[src/rtl/rng_byte_stream_gen.sv]
// Seedable Galois-LFSR random word source with a small output FIFO and a
// valid/ready stream. Each generated word advances the LFSR OUT_W steps.
module rng_byte_stream_gen #(
  parameter int                LFSR_W       = 16,
  parameter int                OUT_W        = 8,
  parameter logic [LFSR_W-1:0] TAPS         = 16'hB400,
  parameter logic [LFSR_W-1:0] DEFAULT_SEED = 16'hACE1,
  parameter int                FIFO_DEPTH   = 4
) (
  input  logic                          clk,
  input  logic                          rst_n,
  input  logic                          seed_load,
  input  logic [LFSR_W-1:0]             seed,
  input  logic                          enable,
  input  logic                          rnd_ready,
  output logic                          rnd_valid,
  output logic [OUT_W-1:0]              rnd_data,
  output logic [$clog2(FIFO_DEPTH):0]   fifo_level,
  output logic [LFSR_W-1:0]             lfsr_state
);

  localparam int PW = $clog2(FIFO_DEPTH);
  localparam int LW = PW + 1;

  typedef enum logic {RUN, RESEED} state_t;

  state_t             state;
  logic [LFSR_W-1:0]  lfsr;
  logic [LFSR_W-1:0]  next_lfsr;
  logic [OUT_W-1:0]   mem [FIFO_DEPTH];
  logic [PW-1:0]      rd_ptr;
  logic [PW-1:0]      wr_ptr;
  logic [LW-1:0]      level;
  logic               pop;
  logic               push;

  // OUT_W Galois steps unrolled into one combinational advance
  always_comb begin
    next_lfsr = lfsr;
    for (int i = 0; i < OUT_W; i++)
      next_lfsr = next_lfsr[0] ? ((next_lfsr >> 1) ^ TAPS) : (next_lfsr >> 1);
  end

  // seed_load overrides everything: no pop, no push that cycle
  assign rnd_valid = (level != '0);
  assign pop       = rnd_valid && rnd_ready && !seed_load;
  assign push      = !seed_load && (state == RUN) && enable &&
                     ((level < LW'(FIFO_DEPTH)) || pop);

  // Control FSM and LFSR; LFSR only moves when a word is pushed
  always_ff @(posedge clk or negedge rst_n) begin
    if (!rst_n) begin
      state <= RUN;
      lfsr  <= DEFAULT_SEED;
    end else if (seed_load) begin
      state <= RESEED;
      lfsr  <= (seed == '0) ? DEFAULT_SEED : seed;
    end else begin
      state <= RUN;
      if (push) lfsr <= next_lfsr;
    end
  end

  // Output FIFO: storage, wrapping pointers and occupancy; flushed on reseed
  always_ff @(posedge clk or negedge rst_n) begin
    if (!rst_n) begin
      rd_ptr <= '0;
      wr_ptr <= '0;
      level  <= '0;
      for (int i = 0; i < FIFO_DEPTH; i++) mem[i] <= '0;
    end else if (seed_load) begin
      rd_ptr <= '0;
      wr_ptr <= '0;
      level  <= '0;
    end else begin
      if (push) begin
        mem[wr_ptr] <= next_lfsr[OUT_W-1:0];
        wr_ptr      <= wr_ptr + PW'(1);
      end
      if (pop) rd_ptr <= rd_ptr + PW'(1);
      case ({push, pop})
        2'b10:   level <= level + LW'(1);
        2'b01:   level <= level - LW'(1);
        default: level <= level;
      endcase
    end
  end

  assign rnd_data   = mem[rd_ptr];
  assign fifo_level = level;
  assign lfsr_state = lfsr;

endmodule

[config.mk]
export PLATFORM = ihp-sg13g2
export DESIGN_NAME = rng_byte_stream_gen
export DESIGN_NICKNAME = d
export VERILOG_FILES = /design/src/rtl/rng_byte_stream_gen.sv
export SDC_FILE = /design/constraint.sdc
export NUM_CORES = 1
export LEC_CHECK = 0
export BUFFER_PORTS_ARGS = -buffer_cell sg13g2_buf_2
export CAP_MARGIN = 20
export CORE_UTILIZATION = 37
export DETAILED_ROUTE_END_ITERATION = 8
export SETUP_SLACK_MARGIN = 0.5
export SLEW_MARGIN = 20
export SYNTH_ARGS = -nofsm -noshare
export SYNTH_HDL_FRONTEND = slang
export SYNTH_SLANG_ARGS = --single-unit
export TNS_END_PERCENT = 10
[constraint.sdc]
create_clock -name clk -period 2.5 [get_ports clk]
set_input_delay 0.375 -clock clk [delete_from_list [all_inputs] [get_ports clk]]
set_output_delay 0.375 -clock clk [all_outputs]
set_load 0.01 [all_outputs]
=== Yosys cells after proc, flatten, opt, wreduce, memory -nomap -nowiden ===
Index checks and enable logic that the tools add are counted.

* Output and inout port bits: 28
* Flip-flop bits (word level): 56
* Input port bits: 21

* Equal/unequal tests: 2
* Bitwise logic cells: 12
* Magnitude comparators: 4
* $add $sub $neg: 4
* Reductions and logical operators: 14
* Muxes and demuxes: 24

{| class="wikitable"
|+ Operator list
! cell !! count
|-
| two-way mux 16 bit || 11
|-
| bitwise mux 32 bit || 1
|-
| inverter 3 -> 4 bit || 8
|-
| two-way mux 8 bit || 3
|-
| binary-select mux 8 bit (select 2 bit) || 1
|-
| demux 8 bit (select 2 bit) || 1
|-
| zero test 16 bit || 1
|-
| two-way mux 2 bit || 4
|-
| >= comparator 3 bit, second input constant || 2
|-
| logical AND 1 bit || 6
|-
| inverter 2 -> 3 bit || 2
|-
| one-hot mux 3 bit (2 select lines) || 1
|-
| nonzero test 3 bit || 2
|-
| adder 2 x 1 -> 2 bit, second input constant || 2
|-
| nonzero test 2 bit || 2
|-
| adder 3 x 1 -> 3 bit, second input constant || 1
|-
| less-than comparator 3 x 1 -> 1 bit, second input constant || 1
|-
| less-than comparator 3 bit, second input constant || 1
|-
| two-way mux 3 bit || 1
|-
| subtractor 3 x 1 -> 3 bit, second input constant || 1
|-
| equality test 2 x 1 -> 1 bit, second input constant || 1
|-
| equality test 2 bit, second input constant || 1
|-
| inverter 1 bit || 2
|-
| AND reduction 2 bit || 1
|-
| 3 further kinds || 3
|}

=== Logic depth before layout (Yosys ltp) ===
Gate-level depths: netlist (run 1).

* Depth after elaboration: 18
* Mapped depth: 6

=== Worst setup path before layout (run 1) ===
No wires, ideal clock.

* Kind: in2reg
* Start point: in enable
* End point: reg mem[31] (netlist name)
* Data arrival time: 1.240 ns
* Stages: 5
* Setup slack: 1.138 ns
* Path buffers: 1
* Required time: 2.378 ns
* Cells stage by stage: nor2b_2 nand2_2 buf_4 nor4_2 mux2_1

* Cells in the longest elaborated chain, start to end: 3

{| class="wikitable"
|+ RTL lines
! what !! line !! source
|-
| start, declared || 14 || <nowiki>input logic enable,</nowiki>
|-
| logical AND 1 bit (2 in a row) || 47 || <nowiki>assign push = !seed_load && (state == RUN) && enable &&</nowiki>
|-
| AND reduction 2 bit (no line) || n/a ||
|-
| end signal, assigned by index || 77 || <nowiki>mem[wr_ptr] <= next_lfsr[OUT_W-1:0];</nowiki>
|-
| end, declared || 30 || <nowiki>logic [OUT_W-1:0] mem [FIFO_DEPTH];</nowiki>
|}

Every way passes these cells.
A chain may end at the register's enable or synchronous reset.

=== Worst setup path after layout (run 1) ===
* Start point: reg rd_ptr[0]
* End point: out rnd_data[7]

* Cells in the longest elaborated chain, start to end: 4

{| class="wikitable"
|+ RTL lines
! what !! line !! source
|-
| start, declared || 31 || <nowiki>logic [PW-1:0] rd_ptr;</nowiki>
|-
| start signal, assigned || 80 || <nowiki>if (pop) rd_ptr <= rd_ptr + PW'(1);</nowiki>
|-
| inverter 2 -> 3 bit (implied by the code) || 89 || <nowiki>assign rnd_data = mem[rd_ptr];</nowiki>
|-
| binary-select mux 8 bit (select 2 bit) || 89 ||
|-
| two-way mux 8 bit (implied by the code) (2 in a row) || 89 ||
|-
| end, declared || 17 || <nowiki>output logic [OUT_W-1:0] rnd_data,</nowiki>
|}

Every way passes these cells. The select of a mux whose other input is x is not followed.

==> results.md, run 1 <==
* Clock Tree Buf Depth at 2
* Final Cycle Share at 66.1%
* Metal2 Wirelength at 4.84 mm
* Mux cell area share after synthesis at 21.2%
* Antenna violations before repair at 0
* Pre-antenna DRT Iters at 4
* Flop and latch count out of synthesis at 56
* Drt drc at 0
* Die Y at 154 µm
* Die area at 23600 µm²
* Relative slew margins at 77.2%
* Commonest cells after routing, fill and taps aside: dfrbpq_1 (56), buf_2 (48), mux2_1 (44), xnor2_1 (18), buf_1 (18)
* Hold buffer count at cts at 0
* P per Cell Area at 392 nW/µm²
* Core ar. at 13800 µm²
* Post-CTS Repair Setup Buffers at 0
* Sequential fraction of the synthesis area at 52.7%
* Yosys top cell by area: dfrbpq_1
* Max-cap viol count at 0
* CTS buffer count at 9
* CP Class: register to output pin
* Vias in the first global route at 2125
* Top cell type's share of synthesized area at 52.7%
* Initial DRC Count at 86
* Via count at 1936
* Fin cells at 302
* Tap Count at 0
* Sw Pwr at 0.000441 W
* Static Leak at 531 nW
* Sequential power share at 67.2%
* Startpoint type of the worst setup path: register
* Cts repair resizes at 0
* Vias per inst at 6.41
* CP endpoint kind: output pin
* Final Skew at 0.00628 ns
* Ys Warns at 1
* # rows at 31
* CP required at 2.12 ns
* GRT Total Usage at 5.49%
* F_max at 605 MHz
* Simple-Gate Fraction of Synth Area at 10.3%
* Final core occ at 41.6%
* Slew @ Worst Pin at 0.571 ns
* CP Max Fanout at 7
* Worst min path class: input port to register
* Post-synth cell types at 28
* Post-Syn Instances at 244
* Post-Syn Nets at 265
* Clk Latency, worst-skew pair at 0.23 ns
* Post-synthesis compound-gate area fraction at 5.08%
* Fin. max-slew vios at 0
* Final setup TNS at 0 ns
* Endpoints failing setup at 0
* Routed WL at 9.26 mm
* DR WL Metal3 at 4.34 mm
* Clk sinks at 56
* CTS clk-pin slew, worst paths at 0.05 ns
* # fillers at 850
* Number of I/O port buffers at 48
* Grt ovf at 0
* Area contributors post-synth: dfrbpq_1 (53%), mux2_1 (15%), mux4_1 (5.9%), xnor2_1 (5.0%), o21ai_1 (2.8%)
* Clock power frac at 13.6%
* Pint at 0.00182 W
* Post-synthesis xor/xnor area fraction at 6.41%
* Sw Ratio at 19.5%
* RSZ-0062 raised after global routing: no
* Status: complete, no violations
* Post-synthesis cell area at 5210 µm²
* R2R cell count at 4
* Layout overhead on the synthesized area at 10.5%
* Pin count of the biggest net entering global routing at 9
* Die Span X at 154 µm
* Most common cell after layout, fill and taps aside: dfrbpq_1
* Hpwl dp at 7.24 mm
* Final Hold Fails at 0
* Mean Syn Cell Area at 21.3 µm²
* CTS H-tree lvls at 3
* Hold Crit Depth at 2
* Peak supply drop at 0.00460 V
* Global-route wire length before repair at 14.3 mm
* Share of cells above drive strength 1 at 20.2%
* Post-route ant nets at 0
* Wire per inst at 30.6 µm
* Pwr Total at 0.00226 W
* Routability Congestion at 0.568
* Post-layout minimum cycle time at 1.65 ns
* Critical path data arrival time at 1.28 ns
* Nets at 325
* Number of I/O pins at 49
* Initial Util at 37.6%
* CTS tree: done
* Metal4 Routed Length at 70 µm
* Root buffer cell: buf_4
* Largest family of logic cells by synthesized area: multiplexers
* Placed Cells at 293
* Combinational share of power at 19.1%
* Inserted Diodes at 0
* Pins over their fanout limit at 0
## path summary, 6_finish.rpt
path / start / to / slack [ns]
setup / recovery: rd_ptr[0]$_DFFE_PN0P_ / rnd_data[7] / 0.85
setup reg to reg: state$_DFF_PN0_ / mem[7]$_DFFE_PN0P_ / 0.98
max in group asynchronous: rst_n / mem[26]$_DFFE_PN0P_ / 1.57
hold reg to reg: mem[22]$_DFFE_PN0P_ / mem[22]$_DFFE_PN0P_ / 0.32
hold / removal: seed[10] / lfsr_state[10]$_DFFE_PN1P_ / 0.30
min in group asynchronous: rst_n / lfsr_state[13]$_DFFE_PN1P_ / 0.39
## per-layer routing
metal,up-vias,GRT usage (%),part of all wire (%)
Metal3,17,9.20,47
Metal5,-,0,0
Metal4,0,0,0.76
Metal2,883,13.2,52
Metal1,1036,-,-
## metrics by stage
| step | hold slack [ns] | instance area [µm²] | setup slack, ns |
|---|---|---|---|
| detailed placement | 0.311 | 5630 | 0.753 |
| global route | 0.278 | 5760 | 0.746 |
| global placement | 0.308 | 5630 | 0.794 |
| finish | 0.301 | 5760 | 0.846 |
| CTS | 0.286 | 5760 | 0.817 |
| floorplan | 0.299 | 5210 | 1.14 |
## cells in the mapped netlist (all sizes together)
| master | number |
|---|---|
| mux4 | 8 |
| o21ai | 16 |
| nor2 | 9 |
| nor4 | 8 |
| a21oi | 6 |
| or3 | 1 |
| nand2b | 4 |
| buf | 17 |
| nand3b | 8 |
| nand2 | 9 |
| nand4 | 1 |
| dfrbpq | 56 |
| nand3 | 4 |
| mux2 | 44 |
| nor3 | 5 |
| inv | 14 |
| and3 | 1 |
| and2 | 2 |
| xor2 | 5 |
| xnor2 | 18 |
| a22oi | 6 |
| nor2b | 2 |
## cell families (layout without fill, tap and decap cells)
logic type             Yosys count  after routing
flip-flops                      56             56
AND/OR/NAND/NOR                 54             54
multiplexers                    52             52
buffers and inverters           31             89
AO/OA/AOI/OAI                   28             28
XOR/XNOR                        23             23
## power by group through the flow
stage / sequential, W / clock, W / combinational, W
3_3_place_gp: 0.00154 / 0 / 0.000435
5_1_grt: 0.00153 / 0.000349 / 0.000479
6_report: 0.00152 / 0.000307 / 0.000432
2_1_floorplan: 0.00151 / 0 / 0.000297
4_1_cts: 0.00152 / 0.000318 / 0.000443
3_5_place_dp: 0.00154 / 0 / 0.000440
## flip-flops by register name, indices dropped and copies added, names as in the netlist
| signal | flops |
|---|---|
| wr_ptr | 2 |
| mem | 32 |
| lfsr_state | 16 |
| fifo_level | 3 |
| rd_ptr | 2 |
| state | 1 |
## area by class of cell
type                            instances  area (µm²)  share of cell area (%)
Clock buffer                            9         131                    2.27
Inverter                               14        76.2                    1.32
Multi-Input combinational cell        157        2240                    38.9
Sequential cell                        56        2740                    47.7
Timing Repair Buffer                   66         566                    9.83
## critical path, stage by stage, from the launching register on
cell,delay (ns)
dfrbpq_1,0.37
buf_1,0.27
mux4_1,0.31
buf_2,0.10
Power figures use the tool's default switching activity.
==> run 2, diff against run 1 <==
Clock period 2.5 ns to 1.4 ns, I/O delays scaled along.
==> run 2 against run 1 <==
  * Routed wire length rose by 1.5%
  * Global-route usage barely moved
  * Register-to-register slack got worse by 0.58 ns
  * Largest cell class unchanged
  * Non-clock buffer count rose by 20
  * Combinational power rose by 89%
  * Cell count rose by 6.6%
  * Sequential cell count did not move
  * Power rose by 81%
  * Clock-buffer cell count did not move
==> results.md, run 2 (same netlist as run 1, synthesis figures left out) <==
* Tap Count at 0
* Global-route wire length before repair at 14.5 mm
* Routed WL at 9.39 mm
* CP Class: register to output pin
* Startpoint type of the worst setup path: register
* Commonest cells after routing, fill and taps aside: buf_2 (55), dfrbpq_1 (54), mux2_1 (44), buf_1 (24), xnor2_1 (18)
* Clock Tree Buf Depth at 2
* CTS buffer count at 9
* P per Cell Area at 678 nW/µm²
* Root buffer cell: buf_4
* # rows at 31
* RSZ-0062 raised after global routing: yes
* Final Hold Fails at 0
* Final Cycle Share at 76.1%
* GRT Total Usage at 5.52%
* Final core occ at 43.5%
* Hpwl dp at 7.32 mm
* Nets at 345
* Endpoints failing setup at 0
* Pin count of the biggest net entering global routing at 9
* Largest Register: mem
* Vias in the first global route at 2225
* Critical path data arrival time at 0.86 ns
* CP Max Fanout at 5
* CTS clk-pin slew, worst paths at 0.05 ns
* Pre-antenna DRT Iters at 4
* Initial DRC Count at 89
* Antenna violations before repair at 0
* Share of cells above drive strength 1 at 24.8%
* Number of I/O port buffers at 48
* Worst min path class: input port to register
* Slew @ Worst Pin at 0.235 ns
* Grt ovf at 0
* Relative slew margins at 90.6%
* CP endpoint kind: output pin
* Number of I/O pins at 49
* Layout overhead on the synthesized area at 15.6%
* Final setup TNS at 0 ns
* F_max at 938 MHz
* Initial Util at 37.6%
* Clk sinks at 56
* CP required at 1.19 ns
* Core ar. at 13800 µm²
* Die Span X at 154 µm
* Hold slack final at 0.132 ns
* Routability Congestion at 0.559
* Die area at 23600 µm²
* Post-layout minimum cycle time at 1.07 ns
* CTS tree: done
* Status: complete, no violations
* Most common cell after layout, fill and taps aside: buf_2
* Hold buffer count at cts at 0
* Inserted Diodes at 0
* Pins over their fanout limit at 0
* Drt drc at 0
* Vias per inst at 6.20
* Post-route ant nets at 0
* Peak supply drop at 0.00688 V
* Fin. max-slew vios at 0
* Max-cap viol count at 0
* Largest register FFs at 32
* Via count at 1997
* Die Y at 154 µm
* Wire per inst at 29.2 µm
* CTS H-tree lvls at 3
* Static Leak at 521 nW
* Final Skew at 0.00621 ns
* Clk Latency, worst-skew pair at 0.23 ns
[run 2: cell types whose count changed in the layout (fill, tap and decap cells not counted), sizes merged]
| cell | delta |
|---|---|
| buf | +20 |
[run 2: area by class of cell]
cell class,instances,area [µm²]
flip-flops and latches,56,2750
fillers,825,7820
multi-input cells,157,2260
clock buffers,9,131
inverters,14,76.2
repair buffers,86,811
[run 2: final timing paths]
kind                                       startpoint                   endpoint  slack, ns  cells past startpoint
worst max register to register        state$_DFF_PN0_  lfsr_state[0]$_DFFE_PN1P_       0.40                      5
worst min-delay path                        seed_load            state$_DFF_PN0_       0.13                      1
worst max-delay path            rd_ptr[0]$_DFFE_PN0P_                rnd_data[2]       0.33                      3
min in group asynchronous                       rst_n  lfsr_state[7]$_DFFE_PN1P_       0.21                      1
worst min register to register     mem[9]$_DFFE_PN0P_         mem[9]$_DFFE_PN0P_       0.32                      1
max in group asynchronous                       rst_n        mem[17]$_DFFE_PN0P_       0.74                      3
[run 2: per-layer routing]
| metal | vias up | track usage (%) | wire length (µm) |
|---|---|---|---|
| Metal3 | 31 | 9.49 | 4360 |
| Metal2 | 889 | 13.0 | 4880 |
| Metal5 | - | 0 | 37 |
| Metal1 | 1075 | - | - |
| Metal4 | 2 | 0 | 109 |
[run 2: report_power, final]
part	total [W]	internal (W)	switching, W
Clock	0.000557	0.000237	0.000320
Sequential	0.00271	0.00257	0.000142
Combinational	0.000817	0.000474	0.000342
Total	0.00408	0.00328	0.000804
[run 2: timing repair]
item,CTS,global route
setup buffers,3,9
gates resized for setup,12,5
endpoints found under the setup margin,58,67
endpoints found under the hold margin,0,0
pin swaps,1,3
[run 2: stage by stage]
| step | cells | setup WS [ns] | area, µm² | power (W) |
|---|---|---|---|---|
| 2_1_floorplan | 244 | 0.203 | 5210 | 0.00322 |
| 3_3_place_gp | 301 | 0.210 | 5710 | 0.00353 |
| 3_5_place_dp | 301 | 0.180 | 5710 | 0.00354 |
| 4_1_cts | 313 | 0.315 | 5920 | 0.00409 |
| 5_1_grt | 322 | 0.264 | 6020 | 0.00426 |
| 6_report | 322 | 0.334 | 6020 | 0.00408 |
[run 2: critical path, stage by stage, from the launching register on]
cell	delay [ns]
dfrbpq_2	0.21
buf_8	0.09
mux4_1	0.23
buf_2	0.09
==> run 3, diff against run 2 <==
Clock period 1.4 ns to 1 ns, I/O delays scaled along.
==> run 3 against run 2 <==
  * The flow now finishes with violations (negative setup slack)
  * Clock-buffer cell count is the same
  * Clock power grew 40%
  * Cell count grew 4.3%
  * Critical path type unchanged
  * Non-clock buffer count grew 14
==> results.md, run 3 (same netlist as run 1, synthesis figures left out) <==
* Share of cells above drive strength 1 at 36.6%
* Pwr Total at 0.00597 W
* Grt ovf at 0
* Bufs and invs on worst path at 2
* Clock Tree Buf Depth at 2
* F_max at 965 MHz
* Final Hold Fails at 0
* Critical-path top delay cell: dfrbpq_2
* Number of I/O port buffers at 48
* Crit-path leading delay family: flip-flops
* Post-layout minimum cycle time at 1.04 ns
* Layout overhead on the synthesized area at 28.5%
* Final Skew at 0.00362 ns
* Fin worst setup slack at -0.0358 ns
* P per Cell Area at 892 nW/µm²
* Fin. max-slew vios at 0
* RSZ-0062 raised after global routing: yes
* Crit Reg-Reg Endpoint: mem[17]$_DFFE_PN0P_
* Wire per inst at 29.0 µm
* CTS buffer count at 9
* Nets at 359
* CP endpoint kind: output pin
* Drt drc at 0
* Routability Congestion at 0.561
* Startpoint type of the worst setup path: register
* Die area at 23600 µm²
* Largest Register: mem
* Hold slack final at 0.0683 ns
* CTS H-tree lvls at 3
* Final setup TNS at -0.226 ns
* Most common cell after layout, fill and taps aside: mux2_1
* # rows at 31
* Worst min path class: input port to register
* Tap Count at 0
* Placed Cells at 323
* Initial Util at 37.6%
* Commonest cells after routing, fill and taps aside: mux2_1 (44), dfrbpq_1 (39), buf_2 (38), buf_8 (35), buf_1 (25)
* CTS tree: done
* Slew @ Worst Pin at 0.209 ns
* Endpoints failing setup at 8
* Fin cells at 336
* CP startpoint: rd_ptr[0]$_DFFE_PN0P_
* Worst R2R Start: state$_DFF_PN0_
* Routed WL at 9.75 mm
* Status: finished with violations
* Failing checks: negative setup slack
* CP Class: register to output pin
* Pre-CTS setup slack at -0.0195 ns
* Antenna violations before repair at 0
* Clk Latency, worst-skew pair at 0.23 ns
* GRT Total Usage at 5.85%
* Root buffer cell: buf_4
* Max-cap viol count at 0
* Critical-path cell list: buf_8 > mux4_1 > buf_2
* Post-route ant nets at 0
* Flop2flop setup slack at 0.01 ns
* Vias per inst at 6.15
* CTS clk-pin slew, worst paths at 0.05 ns
* Pin count of the biggest net entering global routing at 9
* Peak supply drop at 0.00629 V
* Relative slew margins at 91.7%
* Clk sinks at 56
* Final Cycle Share at 104%
* Hpwl dp at 7.54 mm
* Critical path data arrival time at 0.89 ns
* Pre-antenna DRT Iters at 4
* CP Max Fanout at 4
* Die Y at 154 µm
* Inserted Diodes at 0
* Global-route wire length before repair at 15.4 mm
* Static Leak at 501 nW
* Die Span X at 154 µm
* Initial DRC Count at 133
* Worst setup path end: rnd_data[7]
* Largest register FFs at 32
* Pins over their fanout limit at 0
* R2R cell count at 6
* Hold Crit Start: seed[10]
* CP required at 0.85 ns
* Core ar. at 13800 µm²
* Vias in the first global route at 2327
* Critical path depth at 3
* Via count at 2065
* Slowest Stage Delay on Critical Path at 0.24 ns
* Number of I/O pins at 49
==> run 3: cell types whose count changed in the layout (fill, tap and decap cells not counted), sizes merged <==
cell / previous run / this run
buf: 95 / 109
==> run 3: power by group <==
| group | switching, W | internal (W) | total [W] |
|---|---|---|---|
| combinational | 0.000521 | 0.000838 | 0.00136 |
| clock | 0.000446 | 0.000332 | 0.000779 |
| sequential | 0.000215 | 0.00362 | 0.00383 |
| total | 0.00118 | 0.00479 | 0.00597 |
==> run 3: routing by layer <==
| metal | wire length, µm | share of wire, % | up-vias | GRT usage, % |
|---|---|---|---|---|
| Metal4 | 27 | 0.28 | 0 | 0 |
| Metal3 | 4540 | 47 | 12 | 9.85 |
| Metal2 | 5180 | 53 | 953 | 14.0 |
| Metal1 | - | - | 1100 | - |
| Metal5 | 0 | 0 | - | 0 |
==> run 3: worst register-to-register path, stage delays in order (launching register included) <==
cell and delay, ns:
dfrbpq_1 0.18, buf_1 0.07, nor2b_2 0.06, nand2_2 0.08, nor4_2 0.18, buf_8 0.13, mux2_1 0.17
==> run 3: timing repair <==
action | CTS | global route
endpoints found under the setup margin | 89 | 83
setup buffers | 2 | 2
hold buffers | 0 | 0
pin swaps | 38 | 15
gates resized for setup | 79 | 2
==> run 3: cell type report <==
class	count	area (µm²)
multi-input combinational	157	2300
clock buffer	9	131
timing repair buffer	100	1380
fill	775	7140
sequential	56	2770
inverter	14	114
==> run 3: worst min-delay path by stage <==
stage	end	slack [ns]	depth (start not counted)
global route	lfsr_state[10]$_DFFE_PN1P_	0.05	2
global placement	mem[18]$_DFFE_PN0P_	0.31	1
CTS	lfsr_state[10]$_DFFE_PN1P_	0.05	2
finish	lfsr_state[10]$_DFFE_PN1P_	0.07	2
detailed placement	mem[31]$_DFFE_PN0P_	0.31	1
floorplan	state$_DFF_PN0_	0.18	0
==> run 3: per-stage QoR <==
stage / area (µm²) / util [%]
5_1_grt: 6700 / 48.4
4_1_cts: 6670 / 48.2
3_5_place_dp: 5970 / 43.2
6_report: 6700 / 48.4
3_3_place_gp: 5970 / 43.2
2_1_floorplan: 5210 / -
